**src/rtl/serial_tx_if.sv**
```systemverilog
// Push-side bus of the serial transmitter: byte writes in, FIFO occupancy out.
interface serial_tx_if #(
  parameter int DEPTH = 4
);
  localparam int CW = $clog2(DEPTH) + 1;

  logic          wr_en;
  logic [7:0]    wr_data;
  logic          full;
  logic [CW-1:0] count;

  modport master (output wr_en, wr_data, input  full, count);
  modport slave  (input  wr_en, wr_data, output full, count);
endinterface

```
**src/rtl/serial_tx.sv**
```systemverilog
// 8N1 byte-serial transmitter fed by a small FIFO; LSB first, CLKDIV clocks per bit.
module serial_tx #(
  parameter int CLKDIV = 4,
  parameter int DEPTH  = 4
) (
  input  logic      clk,
  input  logic      reset,
  serial_tx_if.slave wif,
  output logic      busy,
  output logic      txd
);
  localparam int PW = $clog2(DEPTH);
  localparam int CW = PW + 1;
  localparam int DW = (CLKDIV > 1) ? $clog2(CLKDIV) : 1;
  localparam logic [DW-1:0] DIV_LAST = DW'(CLKDIV - 1);

  typedef enum logic [1:0] {IDLE, START, DATA, STOP} state_t;

  state_t        state;
  logic [DW-1:0] div;
  logic [2:0]    bit_idx;
  logic [7:0]    shift;
  logic [7:0]    mem [DEPTH];
  logic [PW-1:0] wptr, rptr;
  logic [CW-1:0] count, count_nxt;
  logic          full;
  logic          div_end, push, pop;

  // Push looks only at the registered full flag, so a same-cycle pop never frees room.
  always_comb begin
    div_end   = (div == DIV_LAST);
    push      = wif.wr_en && !full;
    pop       = (count != '0) && ((state == IDLE) || (state == STOP && div_end));
    count_nxt = count + {{PW{1'b0}}, push} - {{PW{1'b0}}, pop};
  end

  always_ff @(posedge clk) begin
    if (reset) begin
      state   <= IDLE;
      txd     <= 1'b1;
      busy    <= 1'b0;
      div     <= '0;
      bit_idx <= '0;
      shift   <= '0;
      wptr    <= '0;
      rptr    <= '0;
      count   <= '0;
      full    <= 1'b0;
    end else begin
      if (push) begin
        mem[wptr] <= wif.wr_data;
        wptr      <= wptr + PW'(1);
      end
      if (pop) begin
        shift <= mem[rptr];
        rptr  <= rptr + PW'(1);
      end
      count <= count_nxt;
      full  <= (count_nxt == CW'(DEPTH));

      case (state)
        IDLE: begin
          div <= '0;
          if (pop) begin
            state <= START;
            txd   <= 1'b0;
            busy  <= 1'b1;
          end
        end
        START: begin
          if (div_end) begin
            div     <= '0;
            bit_idx <= '0;
            state   <= DATA;
            txd     <= shift[0];
          end else begin
            div <= div + DW'(1);
          end
        end
        DATA: begin
          if (div_end) begin
            div <= '0;
            if (bit_idx == 3'd7) begin
              state <= STOP;
              txd   <= 1'b1;
            end else begin
              // Present the next bit in the same edge that shifts it down.
              bit_idx <= bit_idx + 3'd1;
              shift   <= shift >> 1;
              txd     <= shift[1];
            end
          end else begin
            div <= div + DW'(1);
          end
        end
        STOP: begin
          if (div_end) begin
            div <= '0;
            if (pop) begin
              state <= START;
              txd   <= 1'b0;
            end else begin
              state <= IDLE;
              busy  <= 1'b0;
            end
          end else begin
            div <= div + DW'(1);
          end
        end
        default: begin
          state <= IDLE;
          txd   <= 1'b1;
          busy  <= 1'b0;
        end
      endcase
    end
  end

  assign wif.full  = full;
  assign wif.count = count;
endmodule

```
**src/flat_wrapper.sv**
```systemverilog
// flat-port wrapper written by rule: the top's interface ports become plain ports
module serial_tx_flat 
#(
  parameter int CLKDIV = 4,
  parameter int DEPTH  = 4
)
  (clk, reset, busy, txd, wif_wr_en, wif_wr_data, wif_full, wif_count);
  serial_tx_if #(.DEPTH(DEPTH)) wif_i ();
  input  logic clk;
  input  logic reset;
  output logic busy;
  output logic txd;
  input wire logic [$bits(wif_i.wr_en)-1:0] wif_wr_en;
  input wire logic [$bits(wif_i.wr_data)-1:0] wif_wr_data;
  output wire logic [$bits(wif_i.full)-1:0] wif_full;
  output wire logic [$bits(wif_i.count)-1:0] wif_count;
  assign wif_i.wr_en = wif_wr_en;
  assign wif_i.wr_data = wif_wr_data;
  assign wif_full = wif_i.full;
  assign wif_count = wif_i.count;
  serial_tx #(.CLKDIV(CLKDIV), .DEPTH(DEPTH)) u_core (.clk(clk), .reset(reset), .wif(wif_i), .busy(busy), .txd(txd));
endmodule
```
**config.mk**
```make
export PLATFORM = ihp-sg13g2
export DESIGN_NAME = serial_tx_flat
export DESIGN_NICKNAME = d
export VERILOG_FILES = /design/src/rtl/serial_tx_if.sv /design/src/rtl/serial_tx.sv /design/src/flat_wrapper.sv
export SDC_FILE = /design/constraint.sdc
export NUM_CORES = 1
export LEC_CHECK = 0
export BUFFER_PORTS_ARGS = -buffer_cell sg13g2_buf_1
export CORE_MARGIN = 20
export CORE_UTILIZATION = 25
export DETAILED_ROUTE_END_ITERATION = 8
export PLACE_DENSITY = 0.5
export SKIP_LAST_GASP = 1
export SYNTH_ARGS = -nofsm -noshare
export SYNTH_HDL_FRONTEND = slang
export SYNTH_SLANG_ARGS = --single-unit
```
**constraint.sdc**
```tcl
create_clock -name clk -period 1.02 [get_ports clk]
set_input_delay 0.051 -clock clk [delete_from_list [all_inputs] [get_ports clk]]
set_output_delay 0.051 -clock clk [all_outputs]
set_load 0.03 [all_outputs]
```
Word-level counts from Yosys, hierarchy flattened
Memory sizes are Yosys's and may differ from the RTL's. A register that Yosys moved wholly into a read port is not among the register bits. Index checks and enable logic that the tools add are counted.

Register bits: 25. Memories kept: 1. Bits of input ports: 11. Memory bits (read-only): 0. Output and inout port bits: 6. Latch bits: 0. Bits in writable memories: 32.

Memories: u_core.mem (words 4, bits a word 8, rd ports 1, clocked after memory_dff 1, wr ports 1, line serial_tx.sv:23) `logic [7:0] mem [DEPTH];`.

Mux-type cells: 32. Reductions and logical operators: 14. Bitwise operators: 0. Eq/ne operators: 13. Add/subtract/negate cells: 6. $mul: 0. Div/mod/pow operators: 0. Shifts and indexed selects: 0. Order comparisons: 0.

Operators by type and width (count): 8-bit 2-to-1 mux (4); 2-bit 2-to-1 mux (8); 1-bit 2-to-1 mux (12); 2-bit by 1-bit inequality test with 1-bit output (second input constant) (5); 3-bit 2-to-1 mux (3); 2-bit one-hot mux with 4 select lines (1); 4-bit AND reduction (2); 2-bit by 1-bit adder with 2-bit output (second input constant) (3); 2-bit equality test (second input constant) (3); 3-bit equality test (second input constant) (2); 3-bit one-hot mux with 2 select lines (1); 5-bit AND reduction (1); 2-bit inequality test (second input constant) (2); 1-bit one-hot mux with 4 select lines (1); 2-bit one-hot mux with 2 select lines (1); 2-bit nonzero test (2); 3-bit by 1-bit adder with 3-bit output (1); 3-bit by 1-bit adder with 3-bit output (second input constant) (1); 1-bit logical AND (3); 3-bit AND reduction (1); 3-bit nonzero test (1); 3-bit OR reduction (1); 3-bit by 1-bit subtractor with 3-bit output (1); 2-bit by 1-bit equality test with 1-bit output (second input constant) (1); other kinds (4) (4).

Logic depth before layout (Yosys ltp)
Depth in word-level cells: 8. Depth in mapped cells: 6.

Worst setup path after synthesis
No wires, ideal clock.

Path type: register to register. From: reg u_core.full, in the netlist u_core.wif.full. To: mem u_core.mem[0][0]. Clock period less this slack: 1.117 ns. Stages on the path, launching flop included: 4. Data required time: 0.898 ns. Slack: -0.097 ns. Data arrival time: 0.995 ns. Path buffers: 0. Cell sequence: dfrbpq_1 > nand2b_2 > nor4_2 > mux2_1.

Cells in the longest elaborated chain, start to end: 5.

Ends and longest elaborated chain: from (decl) (line serial_tx.sv:26) `logic full;`; from (signal assigned) (line serial_tx.sv:59) `full <= (count_nxt == CW'(DEPTH));`; 1-bit zero test (line serial_tx.sv:32) `push = wif.wr_en && !full;`; 1-bit logical AND (line serial_tx.sv:32); 1-bit 2-to-1 mux (line serial_tx.sv:50) `if (push) begin`; 1-bit 2-to-1 mux (line serial_tx.sv:38) `if (reset) begin`; 1-bit 2-to-1 mux (implied by the code) (line serial_tx.sv:51) `mem[wptr] <= wif.wr_data;`; to (decl) (line serial_tx.sv:23).

Every way passes these cells.

Worst setup path after layout
From: reg u_core.div[0]. To: reg u_core.shift[5].

Cells in the longest elaborated chain, start to end: 8.

Ends and longest elaborated chain: from (decl) (line serial_tx.sv:20) `logic [DW-1:0] div;`; from (signal assigned) (line serial_tx.sv:77) `div <= div + DW'(1);`; from (signal assigned) (line serial_tx.sv:93) `div <= div + DW'(1);`; from (signal assigned) (line serial_tx.sv:107) `div <= div + DW'(1);`; 2-bit equality test (*) (line serial_tx.sv:31) `div_end = (div == DIV_LAST);`; 1-bit logical AND (line serial_tx.sv:33) `pop = (count != '0) && ((state == IDLE) || (state == STOP && div_end));`; 1-bit logical OR (line serial_tx.sv:33); 1-bit logical AND (line serial_tx.sv:33); 8-bit 2-to-1 mux (line serial_tx.sv:54) `if (pop) begin`; 8-bit 2-to-1 mux (line serial_tx.sv:83) `if (bit_idx == 3'd7) begin`; 8-bit 2-to-1 mux (line serial_tx.sv:81) `if (div_end) begin`; 8-bit 2-to-1 mux (*) (line serial_tx.sv:61) `case (state)`; to (signal assigned) (line serial_tx.sv:55) `shift <= mem[rptr];`; to (signal assigned) (line serial_tx.sv:89) `shift <= shift >> 1;`; to (decl) (line serial_tx.sv:22) `logic [7:0] shift;`.

Mark *: on every way between the ends. The rest lies on a longest branch, timed or not. A chain may end at the register's enable or synchronous reset.

==> results.py <==
metrics = {
    "timing": {
        "finalCriticalPeriod_ns": 0.983,
        "fmax_mhz": 1020,
        "setup_viol": 0,
        "rsz0062_at_grt": "yes",
        "hold_viol_final": 0,
        "worst_slew_pin_slew_ns": 0.198,
        "slew_headroom_pct": 92.1,
        "fanout_violations": 1,
        "drv_slew": 0,
        "fin_skew_ns": 0.00930,
        "min_period_over_period_pct": 96.4,
    },
    "yosys": {
        "synth_area_leaders": "dfrbpq_1 56%, mux2_1 12%, mux4_1 5.9%",
        "synth_flop_cell": "dfrbpq_1",
        "syn-cell-area_um2": 5170,
        "ys_ff_latch": 59,
        "syn_inst": 240,
        "yosysSeqAreaShare_pct": 55.9,
        "yosys.area.top_type": "dfrbpq_1",
        "yosys_warnings": 1,
        "synth_cell_types": 33,
        "yosys.area.top_type_share_pct": 55.9,
        "synth.most_common_cell": "dfrbpq_1",
        "ys_top_cells_by_count": "59 x dfrbpq_1, 33 x mux2_1, 20 x o21ai_1",
        "syn_avg_cell_area_um2": 21.5,
    },
    "run_status": {
        "violations": "max-fanout violations",
        "status": "finished with violations",
    },
    "min_path": {
        "hold_start": "reset",
        "hold_class": "in -> reg",
    },
    "die": {
        "start_util_pct": 25.8,
        "core_um2": 20100,
        "well_tap_count": 0,
        "num_io_pins": 17,
        "fp.dieW_um": 184,
        "rows": 37,
        "chipHeight_um": 184,
        "die_area_um2": 33800,
    },
    "power_and_ir_drop": {
        "switching_share_pct": 20.2,
        "p_per_area_nw_per_um2": 1290,
        "combinationalPowerShare_pct": 17.3,
        "p_switching_mw": 1.84,
        "p_clk_share_pct": 37.4,
        "p_leak_nw": 859,
        "p_seq_share_pct": 45.3,
        "ir_drop_mv": 18.3,
        "p_int_mw": 7.27,
    },
    "global_routing": {
        "antenna_found_initial": 0,
        "track_usage_pct": 3.90,
        "grt_pass1_vias": 2343,
        "grt_max_degree": 17,
        "grt_overflow": 0,
        "grt_pass1_wl_um": 14600,
    },
    "setup_path": {
        "worstSetupPathType": "reg -> reg",
        "critPathCaptureType": "flip-flop",
        "rrSetupSlack_ns": 0.04,
        "arrival_ns": 1.13,
        "startpoint": "u_core.div[0]",
        "r2r_start": "u_core.div[0]",
        "startpoint_type": "flip-flop",
        "required_ns": 1.17,
        "crit_fanout": 7,
    },
    "clock_network": {
        "insertion_delay_ns": 0.29,
        "root_buffer": "buf_8",
        "cts_buffers": 17,
        "cts_buffer_depth": 2,
        "cts_tree": "built",
        "cts_htree_levels": 4,
        "clk_pin_slew_worst_paths_ns": 0.03,
        "cts_num_sinks": 59,
    },
    "placement": {
        "dp_cells": 343,
        "hpwl_um": 6340,
        "gp_congestion": 0.472,
        "port-buffer-count": 16,
    },
    "cells_and_area": {
        "n_antenna_cell": 0,
        "stdcell_count": 388,
        "drive_gt1_share_pct": 12.6,
        "layout.nets": 386,
        "fill_cells": 1270,
        "fin_util_pct": 35.2,
        "ff_latch_area_um2": 2900,
        "multi_input_area_um2": 2130,
        "areaGrowthSynthToFinish_pct": 36.6,
    },
    "drt": {
        "vias_per_cell": 5.57,
        "vias": 2160,
        "dr.first_iter.drc_count": 67,
        "drc": 0,
        "drt_wl_total_um": 9080,
        "wl_per_cell_um": 23.4,
        "ant_nets": 0,
        "drt_pass1_iterations": 4,
    },
    "flow_run": {
        "drv_cap": 0,
    },
}
==> worst max-delay path, cell delays in order, from the launching register on <==
cell and delay (ns):
dfrbpq_2 0.20, buf_1 0.07, nand3_1 0.13, nor3_1 0.12, buf_2 0.15, nor3_1 0.06, nor3_1 0.12
==> registers in the layout (all words and copies together) (netlist names), named ones only <==
name / count
u_core.wif.count: 3
u_core.txd: 1
u_core.wif.full: 1
u_core.busy: 1
u_core.wptr: 2
u_core.div: 2
u_core.mem: 32
u_core.state: 2
u_core.shift: 8
u_core.rptr: 2
u_core.bit_idx: 3
==> cells by family (layout without fill, tap and decap cells) <==
logic type | after synthesis | count (layout) | share of synthesized area, %
AO/OA/AOI/OAI | 50 | 50 | 9.72
XOR/XNOR | 5 | 5 | 1.40
buffers and inverters | 21 | 111 | 3.16
flip-flops | 59 | 59 | 55.9
multiplexers | 41 | 41 | 17.5
other | 1 | 59 | 0.140
AND/OR/NAND/NOR | 63 | 63 | 12.2
==> per-layer routing <==
layer	global-route usage, %	wire (um)	vias to the layer above
Metal1	-	-	1166
Metal2	9.66	4990	977
Metal3	6.31	4060	17
Metal4	0	28	0
Metal5	0	0	-
==> repair_timing <==
| item | in CTS | in global routing |
|---|---|---|
| setup buffers | 2 | 3 |
| endpoints found under the hold margin | 31 | 0 |
| endpoints found under the setup margin | 1 | 18 |
| resized for setup | 2 | 12 |
| pin swaps | 3 | 7 |
| hold buffers | 8 | 0 |
==> metrics by stage <==
stage | hold slack [ns] | area (um2) | setup slack (ns) | TNS (ns) | total power, mW
after global placement | 0.289 | 6000 | 0.0323 | 0 | 5.63
after CTS | 0.0242 | 7000 | 0.00323 | 0 | 9.15
after global routing | 0.0446 | 7060 | -0.0513 | -0.193 | 9.49
after detailed placement | 0.288 | 6000 | -0.000680 | -0.000680 | 5.65
after floorplan | 0.172 | 5600 | -0.0756 | -1.37 | 5.19
final | 0.0328 | 7060 | 0.0371 | 0 | 9.12
==> power by group through the flow <==
stage / combinational, mW / clock (mW) / sequential, mW
finish: 1.58 / 3.41 / 4.13
global route: 1.72 / 3.60 / 4.18
CTS: 1.53 / 3.48 / 4.13
detailed placement: 1.50 / 0 / 4.15
global placement: 1.49 / 0 / 4.14
floorplan: 1.05 / 0 / 4.14
==> cell type report <==
class / count / area share, %
Sequential cell: 59 / 41.1
Multi-Input combinational cell: 159 / 30.1
Clock buffer: 27 / 11.6
Timing Repair Buffer: 70 / 10.0
Tie cell: 59 / 6.07
Inverter: 9 / 0.694
Clock inverter: 5 / 0.386
==> cell usage in the layout (no fill, tap or decap), types with 6 or more instances in the layout <==
cell type,n
tiehi,59
buf_1,56
dfrbpq_1,54
mux2_1,33
o21ai_1,20
a21oi_1,16
buf_16,16
inv_1,14
nor2_1,12
nor3_1,10
mux4_1,8
dlygate4sd3_1,8
buf_2,8
nand3_1,7
a22oi_1,7
buf_8,7
and2_1,6
==> worst paths after layout <==
path | cells after the start | to
max | 6 | u_core.shift[5]
min reg2reg | 2 | u_core.shift[4]
max reg2reg | 6 | u_core.shift[5]
min | 2 | u_core.wptr[1]
No activity file was read; power rests on OpenSTA's default activity.
